File: config.mk
export PLATFORM = asap7
export DESIGN_NAME = tag_lookup_ctrl
export DESIGN_NICKNAME = d
export VERILOG_FILES = /design/src/rtl/tag_lookup_pkg.sv /design/src/rtl/sat_counter.sv /design/src/rtl/tag_lookup_ctrl.sv
export SDC_FILE = /design/constraint.sdc
export NUM_CORES = 1
export LEC_CHECK = 0
export BUFFER_PORTS_ARGS = -buffer_cell BUFx3_ASAP7_75t_R
export CORE_MARGIN = 1.2
export CORE_UTILIZATION = 43
export CORNER = WC
export CTS_CLUSTER_SIZE = 24
export DETAILED_ROUTE_END_ITERATION = 10
export HOLD_SLACK_MARGIN = 5.0
export PLACE_DENSITY = 0.77
export SKIP_LAST_GASP = 1
export SYNTH_ARGS = -nofsm -noshare
export SYNTH_HDL_FRONTEND = slang
export SYNTH_SLANG_ARGS = --single-unit
File: constraint.sdc
# times in ps, capacitances in fF
create_clock -name clock -period 570 [get_ports clock]
set_clock_uncertainty 10 [all_clocks]
set_input_delay 57 -clock clock [delete_from_list [all_inputs] [get_ports clock]]
set_output_delay 57 -clock clock [all_outputs]
set_load 3 [all_outputs]
File: src/rtl/tag_lookup_pkg.sv
// Shared definitions for the tag lookup controller: FSM state encoding,
// entry field positions for the default geometry and the stats counter width.
package tag_lookup_pkg;

  // Default RAM geometry; the controller overrides these through parameters.
  localparam int DEF_AWIDTH = 3;
  localparam int DEF_DWIDTH = 7;

  // Entry layout: {valid, tag}. The valid flag sits in the top bit.
  localparam int VALID_BIT = DEF_DWIDTH - 1;
  localparam int TAG_MSB   = DEF_DWIDTH - 2;
  localparam int TAG_LSB   = 0;

  // Width of the optional hit/miss counters.
  localparam int CNT_WIDTH = 16;

  // Controller states.
  typedef logic [1:0] state_t;
  localparam state_t ST_IDLE        = 2'd0;
  localparam state_t ST_COMPARE     = 2'd1;
  localparam state_t ST_REFILL_WAIT = 2'd2;
  localparam state_t ST_WRITE       = 2'd3;

endpackage

File: src/rtl/sat_counter.sv
// Saturating up-counter with a synchronous clear that beats increment.
module sat_counter
  import tag_lookup_pkg::*;
#(
  parameter int WIDTH = CNT_WIDTH
) (
  input  logic             clock,
  input  logic             reset_n,
  input  logic             clr,
  input  logic             inc,
  output logic [WIDTH-1:0] count
);

  // Count up on inc, stick at all-ones, clear on demand.
  always_ff @(posedge clock or negedge reset_n) begin
    if (!reset_n) begin
      count <= '0;
    end else if (clr) begin
      count <= '0;
    end else if (inc && (count != {WIDTH{1'b1}})) begin
      count <= count + 1'b1;
    end
  end

endmodule

File: src/rtl/tag_lookup_ctrl.sv
// Lookup controller in front of a synchronous-read tag RAM. A request's
// index goes to the RAM on the accept edge, the entry is compared the next
// cycle, and a miss is refilled by writing {1, tag} once fill_ack arrives.
// Optional hit/miss statistics are built when TAG_LOOKUP_STATS_EN is defined.
module tag_lookup_ctrl
  import tag_lookup_pkg::*;
#(
  parameter int AWIDTH = 3,
  parameter int DWIDTH = 7
) (
  input  logic                     clock,
  input  logic                     reset_n,
  input  logic                     req_valid,
  output logic                     req_ready,
  input  logic [DWIDTH-1+AWIDTH-1:0] req_addr,
  output logic                     resp_valid,
  output logic                     resp_hit,
  output logic [AWIDTH-1:0]        resp_index,
  output logic                     fill_req,
  output logic [DWIDTH-2:0]        fill_tag,
  input  logic                     fill_ack,
  output logic [AWIDTH-1:0]        ram_addr,
  output logic                     ram_we,
  output logic [DWIDTH-1:0]        ram_din,
  input  logic [DWIDTH-1:0]        ram_dout
`ifdef TAG_LOOKUP_STATS_EN
  ,
  input  logic                     stats_clr,
  output logic [CNT_WIDTH-1:0]     hit_count,
  output logic [CNT_WIDTH-1:0]     miss_count
`endif
);

  localparam int TWIDTH = DWIDTH - 1;

  state_t              state_reg;
  logic [TWIDTH-1:0]   tag_reg;
  logic [AWIDTH-1:0]   index_reg;
  logic                lookup_hit;

  // Handshake and RAM port are pure functions of state so the RAM sees the
  // incoming index on the same edge the request is accepted.
  always_comb begin
    req_ready  = (state_reg == ST_IDLE);
    ram_addr   = (state_reg == ST_IDLE) ? req_addr[AWIDTH-1:0] : index_reg;
    ram_we     = (state_reg == ST_WRITE);
    ram_din    = (state_reg == ST_WRITE) ? {1'b1, tag_reg} : '0;
    lookup_hit = ram_dout[DWIDTH-1] & (ram_dout[TWIDTH-1:0] == tag_reg);
  end

  // Lookup FSM with registered response and refill outputs.
  always_ff @(posedge clock or negedge reset_n) begin
    if (!reset_n) begin
      state_reg  <= ST_IDLE;
      tag_reg    <= '0;
      index_reg  <= '0;
      resp_valid <= 1'b0;
      resp_hit   <= 1'b0;
      resp_index <= '0;
      fill_req   <= 1'b0;
      fill_tag   <= '0;
    end else begin
      resp_valid <= 1'b0;
      case (state_reg)
        ST_IDLE: begin
          if (req_valid) begin
            tag_reg   <= req_addr[TWIDTH+AWIDTH-1:AWIDTH];
            index_reg <= req_addr[AWIDTH-1:0];
            state_reg <= ST_COMPARE;
          end
        end
        ST_COMPARE: begin
          if (lookup_hit) begin
            resp_valid <= 1'b1;
            resp_hit   <= 1'b1;
            resp_index <= index_reg;
            state_reg  <= ST_IDLE;
          end else begin
            fill_req  <= 1'b1;
            fill_tag  <= tag_reg;
            state_reg <= ST_REFILL_WAIT;
          end
        end
        ST_REFILL_WAIT: begin
          if (fill_ack) begin
            fill_req  <= 1'b0;
            state_reg <= ST_WRITE;
          end
        end
        ST_WRITE: begin
          resp_valid <= 1'b1;
          resp_hit   <= 1'b0;
          resp_index <= index_reg;
          state_reg  <= ST_IDLE;
        end
        default: state_reg <= ST_IDLE;
      endcase
    end
  end

`ifdef TAG_LOOKUP_STATS_EN
  // Completed lookups are tallied from the response pulse.
  sat_counter #(.WIDTH(CNT_WIDTH)) u_hit_cnt (
    .clock   (clock),
    .reset_n (reset_n),
    .clr     (stats_clr),
    .inc     (resp_valid & resp_hit),
    .count   (hit_count)
  );

  sat_counter #(.WIDTH(CNT_WIDTH)) u_miss_cnt (
    .clock   (clock),
    .reset_n (reset_n),
    .clr     (stats_clr),
    .inc     (resp_valid & ~resp_hit),
    .count   (miss_count)
  );
`endif

endmodule
==> results.py, run 1 <==
metrics = {
    "grt": {
        "overflow": 0,
        "gr-usage-m2": 0.1244,
        "globalRoutem4Util": 0.02627,
        "use_m3": 0.1089,
        "busiest_layer": "M2",
        "grt_pass1_wl_um": 649,
        "gr-usage-all-layers": 0.05704,
        "grt_pass1_vias": 1407,
        "grt_max_degree": 24,
    },
    "synthesis": {
        "synthCells": 148,
        "async_flop_share": 1.000,
        "synth_seq_area_share": 0.4330,
        "synth_top_area_frac": 0.4330,
        "ys_seq_elements": 23,
        "synth_area_per_cell_sq_um": 0.1360,
        "ys_warn_count": 1,
        "synthDistinctLibCells": 26,
        "synth_flop_cell": "DFFASRHQNx1",
        "synth_area_leader_cell": "DFFASRHQNx1",
        "synth_area_leaders": "DFFASRHQNx1, NOR2x1, AO21x1",
        "synthesis.area_sq_um": 20.14,
    },
    "final_layout": {
        "mostFrequentLayoutCells": "BUFx3, DFFASRHQNx1, TIEHIx1",
        "drive_gt1_frac": 0.3551,
        "syn_to_final_growth_pct": 29.40,
        "instances_no_fill": 262,
        "diodes": 0,
        "final_cell_area_sq_um": 26.05,
        "multi_input_area_sq_um": 9.171,
        "regArea_sq_um": 8.719,
        "fillers": 249,
        "nNetsFinal": 235,
        "final_common_cell": "BUFx3",
    },
    "cts": {
        "numCtsBuffers": 3,
        "cts_setup_buffers": 0,
        "clk_latency_ps": 71,
        "cts_max_path_buffers": 2,
        "clkTransAtPathRegs_ps": 59,
        "htreeDepth": 1,
        "clock-sinks": 23,
        "cts-root-buf": "BUFx2",
        "cts_tree": "built",
    },
    "worst_setup_path": {
        "setup.worst_path.end": "ram_we",
        "cp_max_fo": 13,
        "setup.worst_path.end_class": "output pin",
        "path_class": "reg -> out",
        "worstPathArrival_ps": 413,
        "cp-start-kind": "register",
        "worstPathCellList": "OR2x2 > INVx1 > BUFx3",
        "cp-startpoint": "state_reg[0]",
        "r2r_end": "fill_tag[2]",
        "r2r_start": "state_reg[0]",
        "cp.required_ps": 503,
        "r2r_setup_slack_ps": 126,
        "max_stage_delay_ps": 159,
        "worst_r2r_path_depth": 4,
        "crit_path_top_delay_cell": "DFFASRHQNx1",
    },
    "pwr": {
        "pwr-share-seq": 0.368,
        "peakVddDrop_v": 0.001776,
        "finalPower_uw": 240.8,
        "p_leak_uw": 0.2506,
        "net-switching-power_uw": 101.8,
        "netSwitchingFraction": 0.4226,
        "p_per_area_mw_per_mm2": 9244,
        "pwr-share-comb": 0.564,
        "p_clk_frac": 0.068,
        "p_int_uw": 138.8,
    },
    "timing": {
        "finalSetupTns_ps": 0,
        "finalMaxSlewViolations": 0,
        "setup_viol": 0,
        "slew_headroom": 0.2472,
        "fin_crit_sh": 0.8423,
        "tightest_slew_ps": 240.9,
        "finalHoldViolCount": 0,
        "max_freq_mhz": 2083,
        "fin_crit_ps": 480.1,
        "worst_slack_ps": 89.91,
        "rsz0062_at_grt": "false",
    },
    "die": {
        "start_util": 0.4603,
        "fp.dieArea_sq_um": 85.41,
        "die_h_um": 9.242,
        "coreArea_sq_um": 43.74,
        "ios": 44,
        "num_rows": 24,
        "chipWidth_um": 9.242,
    },
    "route": {
        "drc": 0,
        "postRouteWirelength_um": 380,
        "wire_per_inst_um": 1.450,
        "viasPerCell": 5.393,
        "antenna_left": 0,
        "firstDrtPassIters": 2,
        "dr.first_iter.drc_count": 32,
        "vias": 1413,
    },
    "placement": {
        "io_buffers": 43,
        "placed_cell_area_sq_um": 24.96,
        "gp_congestion": 0.4826,
        "place_ws_ps": 132.8,
        "dp.final_hpwl_um": 304.9,
        "dp_cells": 247,
    },
    "outcome": {
        "status": "finished clean",
    },
    "flow_run": {
        "cap_violations": 0,
    },
    "min_path": {
        "hold_class": "in -> reg",
    },
}
cell families (layout without fill, tap and decap cells):
group	count (synthesis)	after routing	share of synthesized area
AND/OR/NAND/NOR	56	56	0.2571
buffers and inverters	34	78	0.1093
AO/OA/AOI/OAI	28	28	0.1506
flip-flops	23	23	0.4330
XOR/XNOR	6	6	0.04779
other	1	23	0.002172
per-stage QoR:
stage | hold WS [ps] | util
6_report | 18.85 | 0.5957
3_5_place_dp | 66.17 | 0.5707
3_3_place_gp | 65.29 | 0.5707
2_1_floorplan | 18.75 | -
5_1_grt | 13.99 | 0.5957
4_1_cts | 18.04 | 0.5957
layout make-up:
| type | instances | share of cell area |
|---|---|---|
| multi-input combinational | 90 | 0.3520 |
| clock buffer | 4 | 0.01119 |
| tie | 23 | 0.03861 |
| sequential | 23 | 0.3346 |
| timing repair buffer | 55 | 0.1780 |
| tap | 48 | 0.05372 |
| inverter | 19 | 0.03190 |
cells in the mapped netlist, types with 4 or more instances:
master	instances
BUFx3	4
DFFASRHQNx1	23
AO21x1	14
OR3x1	5
AND3x1	10
AOI22x1	6
NOR2x1	17
INVx1	19
NAND2x1	12
BUFx2	8
power by group through the flow:
stage / Clock, uW / Combinational [uW] / Sequential [uW]
2_1_floorplan: 0 / 125 / 77.2
5_1_grt: 17.6 / 143 / 90.7
3_5_place_dp: 0 / 136 / 89.8
3_3_place_gp: 0 / 134 / 89.6
4_1_cts: 16.8 / 137 / 88.7
6_report: 16.4 / 136 / 88.5
what timing repair did:
action	CTS	global route
endpoints found under the hold margin	32	0
gates resized for setup	0	0
hold buffers	11	0
worst min-delay path by stage:
stage           startpoint  cells after the start       endpoint  slack [ps]
5_1_grt        req_addr[6]                      3     tag_reg[3]          14
3_5_place_dp       reset_n                      1  resp_index[1]          66
2_1_floorplan      reset_n                      0       fill_req          19
6_report       req_addr[5]                      3     tag_reg[2]          19
4_1_cts        req_addr[4]                      3     tag_reg[1]          18
3_3_place_gp       reset_n                      1     resp_valid          65
worst max-delay path: cells and delay by family, from the launching register on:
kind,cells,cell delay [ps]
flip-flops,1,159
AND/OR/NAND/NOR,1,99
buffers and inverters,2,84
routing by layer:
metal,part of all wire,routed length (um)
M2,0.42,159
M3,0.45,171
M4,0.087,33
M5,0.042,16
M6,0,0
M7,0,0
Power figures use the tool's default switching activity.
==> run 2, diff against run 1 <==
--- a/config.mk
+++ b/config.mk
@@ -12,7 +12,7 @@
 export CTS_CLUSTER_SIZE = 24
 export DETAILED_ROUTE_END_ITERATION = 10
 export HOLD_SLACK_MARGIN = 5.0
-export PLACE_DENSITY = 0.77
+export PLACE_DENSITY = 0.79
 export SKIP_LAST_GASP = 1
 export SYNTH_ARGS = -nofsm -noshare
 export SYNTH_HDL_FRONTEND = slang
==> constraint.sdc (replaced) <==
# times in ps, capacitances in fF
create_clock -name clock -period 387 [get_ports clock]
set_clock_uncertainty 10 [all_clocks]
set_input_delay 38.7 -clock clock [delete_from_list [all_inputs] [get_ports clock]]
set_output_delay 38.7 -clock clock [all_outputs]
set_load 3 [all_outputs]
==> results.py, run 2 (synthesis gave the netlist of run 1 again) <==
metrics = {
    "final_layout": {
        "syn_to_final_growth_pct": 41.85,
        "mostFrequentLayoutCells": "BUFx3, BUFx2, DFFASRHQNx1, TIEHIx1, INVx1",
        "drive_gt1_frac": 0.4421,
        "final_common_cell": "BUFx3",
        "fillers": 258,
        "final_cell_area_sq_um": 28.56,
        "diodes": 0,
        "nNetsFinal": 263,
    },
    "timing": {
        "worst_slack_ps": -15.38,
        "setup_viol": 3,
        "finalSetupTns_ps": -23.50,
        "fin_crit_ps": 402.4,
        "fin_crit_sh": 1.040,
        "finalMaxSlewViolations": 0,
        "rsz0062_at_grt": "true",
        "max_freq_mhz": 2485,
        "tightest_slew_ps": 149.7,
        "slew_headroom": 0.5320,
        "finalHoldViolCount": 0,
    },
    "cts": {
        "clk_latency_ps": 72,
        "clock-sinks": 23,
        "cts_tree": "built",
        "htreeDepth": 1,
        "cts_max_path_buffers": 2,
        "numCtsBuffers": 3,
        "clkTransAtPathRegs_ps": 60,
        "cts-root-buf": "BUFx2",
    },
    "route": {
        "wl_m2_um": 152,
        "vias": 1570,
        "antenna_left": 0,
        "wire_per_inst_um": 1.397,
        "m4WireLength_um": 46,
        "top_layer": "M5",
        "drc": 0,
        "dr.first_iter.drc_count": 34,
        "firstDrtPassIters": 2,
        "viasPerCell": 5.414,
        "wl_m3_um": 190,
        "postRouteWirelength_um": 405,
    },
    "grt": {
        "grt_pass1_wl_um": 672,
        "overflow": 0,
        "grt_max_degree": 24,
        "grt_pass1_vias": 1518,
        "gr-usage-all-layers": 0.05943,
    },
    "worst_setup_path": {
        "r2r_setup_slack_ps": 9,
        "cp_max_fo": 5,
        "r2r_start": "tag_reg[2]",
        "cp-start-kind": "register",
        "setup.worst_path.end_class": "output pin",
        "worstPathCellList": "BUFx3 > NAND2x2 > NAND2x1 > OA21x2 > BUFx6f",
        "cp.required_ps": 338,
        "r2r_end": "resp_index[1]",
        "max_stage_delay_ps": 125,
        "path_class": "reg -> out",
        "critPathTopFamily": "flip-flops",
        "crit_path_top_delay_cell": "DFFASRHQNx1",
        "worst_r2r_path_depth": 5,
        "timing.critical_path.buf_inv": 2,
        "worstPathArrival_ps": 354,
    },
    "pwr": {
        "peakVddDrop_v": 0.002652,
        "finalPower_uw": 390.4,
        "p_leak_uw": 0.2894,
        "p_per_area_mw_per_mm2": 13670,
    },
    "placement": {
        "io_buffers": 43,
        "gp_congestion": 0.4868,
        "placed_cell_area_sq_um": 25.85,
        "dp.final_hpwl_um": 314.4,
        "place_ws_ps": 6.238,
    },
    "die": {
        "num_rows": 24,
        "ios": 44,
        "fp.dieArea_sq_um": 85.41,
        "chipWidth_um": 9.242,
        "coreArea_sq_um": 43.74,
        "die_h_um": 9.242,
        "start_util": 0.4603,
    },
    "outcome": {
        "status": "finished, violations left",
        "violations": "setup timing",
    },
    "flow_run": {
        "cap_violations": 0,
    },
    "min_path": {
        "hold_class": "in -> async",
    },
}
==> run 2: what timing repair did <==
action	CTS	global route
pin swaps	1	5
hold buffers	21	1
endpoints found under the setup margin	11	17
gates resized for setup	3	3
setup buffers	5	1
endpoints found under the hold margin	33	1
==> run 2: metal layers <==
| metal | global-route usage | vias to the layer above |
|---|---|---|
| M1 | - | 638 |
| M2 | 0.1298 | 809 |
| M3 | 0.1151 | 103 |
| M4 | 0.02439 | 20 |
| M5 | 0.02047 | 0 |
| M6 | 0 | 0 |
| M7 | 0 | - |
==> run 2: through the flow <==
| step | hold slack [ps] | utilization | cells |
|---|---|---|---|
| finish | 12.14 | 0.6530 | 290 |
| floorplan | 0.4522 | - | 170 |
| global placement | 46.48 | 0.5910 | 258 |
| CTS | 5.013 | 0.6477 | 288 |
| global route | 14.56 | 0.6530 | 290 |
| detailed placement | 46.88 | 0.5910 | 258 |
==> run 2: worst max-delay path by stage <==
| stage | start | end | slack, ps | depth (start not counted) |
|---|---|---|---|---|
| global placement | tag_reg[5] | fill_tag[5] | 12 | 4 |
| detailed placement | tag_reg[5] | fill_tag[4] | 6 | 4 |
| finish | state_reg[0] | ram_addr[1] | -15 | 5 |
| floorplan | tag_reg[5] | resp_index[0] | 0.4 | 6 |
| CTS | state_reg[0] | ram_addr[1] | -15 | 5 |
| global route | state_reg[0] | ram_addr[1] | -29 | 5 |
==> run 2: cell type report <==
| cell class | count | area, sq um | area share |
|---|---|---|---|
| multi-input cells | 90 | 9.346 | 0.3272 |
| flip-flops and latches | 23 | 8.719 | 0.3053 |
| tie cells | 23 | 1.006 | 0.03522 |
| repair buffers | 83 | 6.838 | 0.2394 |
| clock buffers | 4 | 0.4228 | 0.01480 |
| inverters | 19 | 0.8311 | 0.02910 |
| well taps | 48 | 1.400 | 0.04900 |
==> run 2: power breakdown <==
part	internal, uW	leakage (uW)	switching [uW]
clock network	14.8	0.00707	16.7
logic	123	0.227	116
registers	94.7	0.0558	24.5
==> run 2: worst min-delay path, stage by stage <==
cell,delay (ps)
BUFx2,19
BUFx3,21
BUFx2,74
==> run 3, diff against run 2 <==
--- a/config.mk
+++ b/config.mk
@@ -7,12 +7,13 @@
 export LEC_CHECK = 0
 export BUFFER_PORTS_ARGS = -buffer_cell BUFx3_ASAP7_75t_R
 export CORE_MARGIN = 1.2
-export CORE_UTILIZATION = 43
+export CORE_UTILIZATION = 53
 export CORNER = WC
+export CTS_CLUSTER_DIAMETER = 20
 export CTS_CLUSTER_SIZE = 24
 export DETAILED_ROUTE_END_ITERATION = 10
 export HOLD_SLACK_MARGIN = 5.0
-export PLACE_DENSITY = 0.79
+export PLACE_DENSITY = 0.89
 export SKIP_LAST_GASP = 1
 export SYNTH_ARGS = -nofsm -noshare
 export SYNTH_HDL_FRONTEND = slang
==> constraint.sdc (replaced) <==
# times in ps, capacitances in fF
create_clock -name clock -period 450 [get_ports clock]
set_clock_uncertainty 10 [all_clocks]
set_input_delay 45 -clock clock [delete_from_list [all_inputs] [get_ports clock]]
set_output_delay 45 -clock clock [all_outputs]
set_load 3 [all_outputs]
==> results.py, run 3 (synthesis gave the netlist of run 1 again) <==
metrics = {
    "final_layout": {
        "nNetsFinal": 251,
        "syn_to_final_growth_pct": 35.12,
        "diodes": 0,
        "final_common_cell": "BUFx3",
        "mostFrequentLayoutCells": "BUFx3, BUFx2, DFFASRHQNx1, TIEHIx1, INVx1",
        "fillers": 183,
        "drive_gt1_frac": 0.4000,
        "final_cell_area_sq_um": 27.21,
    },
    "worst_setup_path": {
        "worstPathArrival_ps": 378,
        "cp_max_fo": 12,
        "setup.worst_path.end_class": "output pin",
        "r2r_start": "tag_reg[0]",
        "path_class": "reg -> out",
        "cp-startpoint": "state_reg[0]",
        "cp.required_ps": 395,
        "cp-start-kind": "register",
        "cp_common_cell": "NAND2x1",
        "max_stage_delay_ps": 106,
        "worstPathCellList": "BUFx2 > NAND2x1 > NAND2x1 > OA21x2 > BUFx3",
        "r2r_setup_slack_ps": 44,
        "crit_path_top_delay_cell": "DFFASRHQNx1",
    },
    "route": {
        "dr.first_iter.drc_count": 33,
        "firstDrtPassIters": 4,
        "antenna_left": 0,
        "viasPerCell": 5.708,
        "postRouteWirelength_um": 398,
        "drc": 0,
        "vias": 1564,
        "wire_per_inst_um": 1.453,
    },
    "grt": {
        "grt_max_degree": 24,
        "overflow": 0,
        "grt_pass1_vias": 1476,
        "grt_pass1_wl_um": 668,
        "gr-usage-all-layers": 0.06801,
    },
    "timing": {
        "fin_crit_sh": 0.9617,
        "worst_slack_ps": 17.25,
        "finalMaxSlewViolations": 0,
        "tightest_slew_ps": 150.2,
        "fin_crit_ps": 432.8,
        "rsz0062_at_grt": "false",
        "slew_headroom": 0.5307,
        "whs_ps": 10.11,
        "setup_viol": 0,
        "max_freq_mhz": 2311,
        "finalSetupTns_ps": 0,
        "finalHoldViolCount": 0,
    },
    "die": {
        "chipWidth_um": 8.563,
        "fp.dieArea_sq_um": 73.33,
        "ios": 44,
        "num_rows": 22,
        "start_util": 0.5555,
        "die_h_um": 8.563,
        "coreArea_sq_um": 36.25,
    },
    "cts": {
        "clkTransAtPathRegs_ps": 64,
        "cts-root-buf": "BUFx2",
        "clock-sinks": 23,
        "numCtsBuffers": 3,
        "clk_latency_ps": 73,
        "cts_max_path_buffers": 2,
        "cts_tree": "built",
        "htreeDepth": 1,
    },
    "pwr": {
        "p_leak_uw": 0.2686,
        "p_per_area_mw_per_mm2": 11600,
        "finalPower_uw": 315.5,
        "peakVddDrop_v": 0.003541,
    },
    "flow_run": {
        "cap_violations": 0,
    },
    "placement": {
        "gp_congestion": 0.4930,
        "placed_cell_area_sq_um": 25.14,
        "dp.final_hpwl_um": 320.2,
        "io_buffers": 43,
        "place_ws_ps": 50.27,
    },
    "outcome": {
        "status": "finished clean",
    },
    "min_path": {
        "hold_class": "in -> reg",
        "min_from": "fill_ack",
    },
}
## run 3: final cells by class
cell class / instances / area [sq um] / area share
Multi-Input combinational cell: 90 / 9.258 / 0.3403
Sequential cell: 23 / 8.719 / 0.3205
Timing Repair Buffer: 71 / 5.803 / 0.2133
Tap cell: 44 / 1.283 / 0.04716
Tie cell: 23 / 1.006 / 0.03698
Inverter: 19 / 0.8311 / 0.03055
Clock buffer: 3 / 0.2187 / 0.008039
Clock inverter: 1 / 0.08748 / 0.003215
## run 3: worst paths after layout
| path | end | cells after the start |
|---|---|---|
| max in group asynchronous | tag_reg[0] | 3 |
| min | fill_req | 4 |
| min in group asynchronous | resp_index[2] | 3 |
| max reg2reg | fill_tag[0] | 4 |
| min reg2reg | fill_tag[2] | 1 |
| max | ram_addr[1] | 5 |
## run 3: what timing repair did
action | in CTS | in global routing
endpoints found under the hold margin | 33 | 2
setup buffers | 2 | 0
hold buffers | 19 | 2
gates resized for setup | 1 | 0
endpoints found under the setup margin | 6 | 0
## run 3: per-stage QoR
step	utilization	instances
after CTS	0.7466	272
final	0.7506	274
after floorplan	-	170
after detailed placement	0.6935	247
after global routing	0.7506	274
after global placement	0.6935	247
## run 3: where the power goes
part           switching (uW)  internal [uW]  total, uW
logic                    95.0           93.2        188
registers                24.2           81.5        106
clock network            14.9           6.39       21.3
total                     134            181        315
## run 3: metal layers
layer	wire, um	up-vias	global-route usage
M5	26	0	0.03347
M1	-	614	-
M3	209	122	0.1438
M6	0	0	0
M2	126	800	0.1328
M4	36	28	0.02070
M7	0	-	0
## run 3: critical path: cells and delay by family (launching register included)
family	cells	cell delay (ps)
flip-flops	1	106
buffers and inverters	2	93
AND/OR/NAND/NOR	2	74
AO/OA/AOI/OAI	1	30
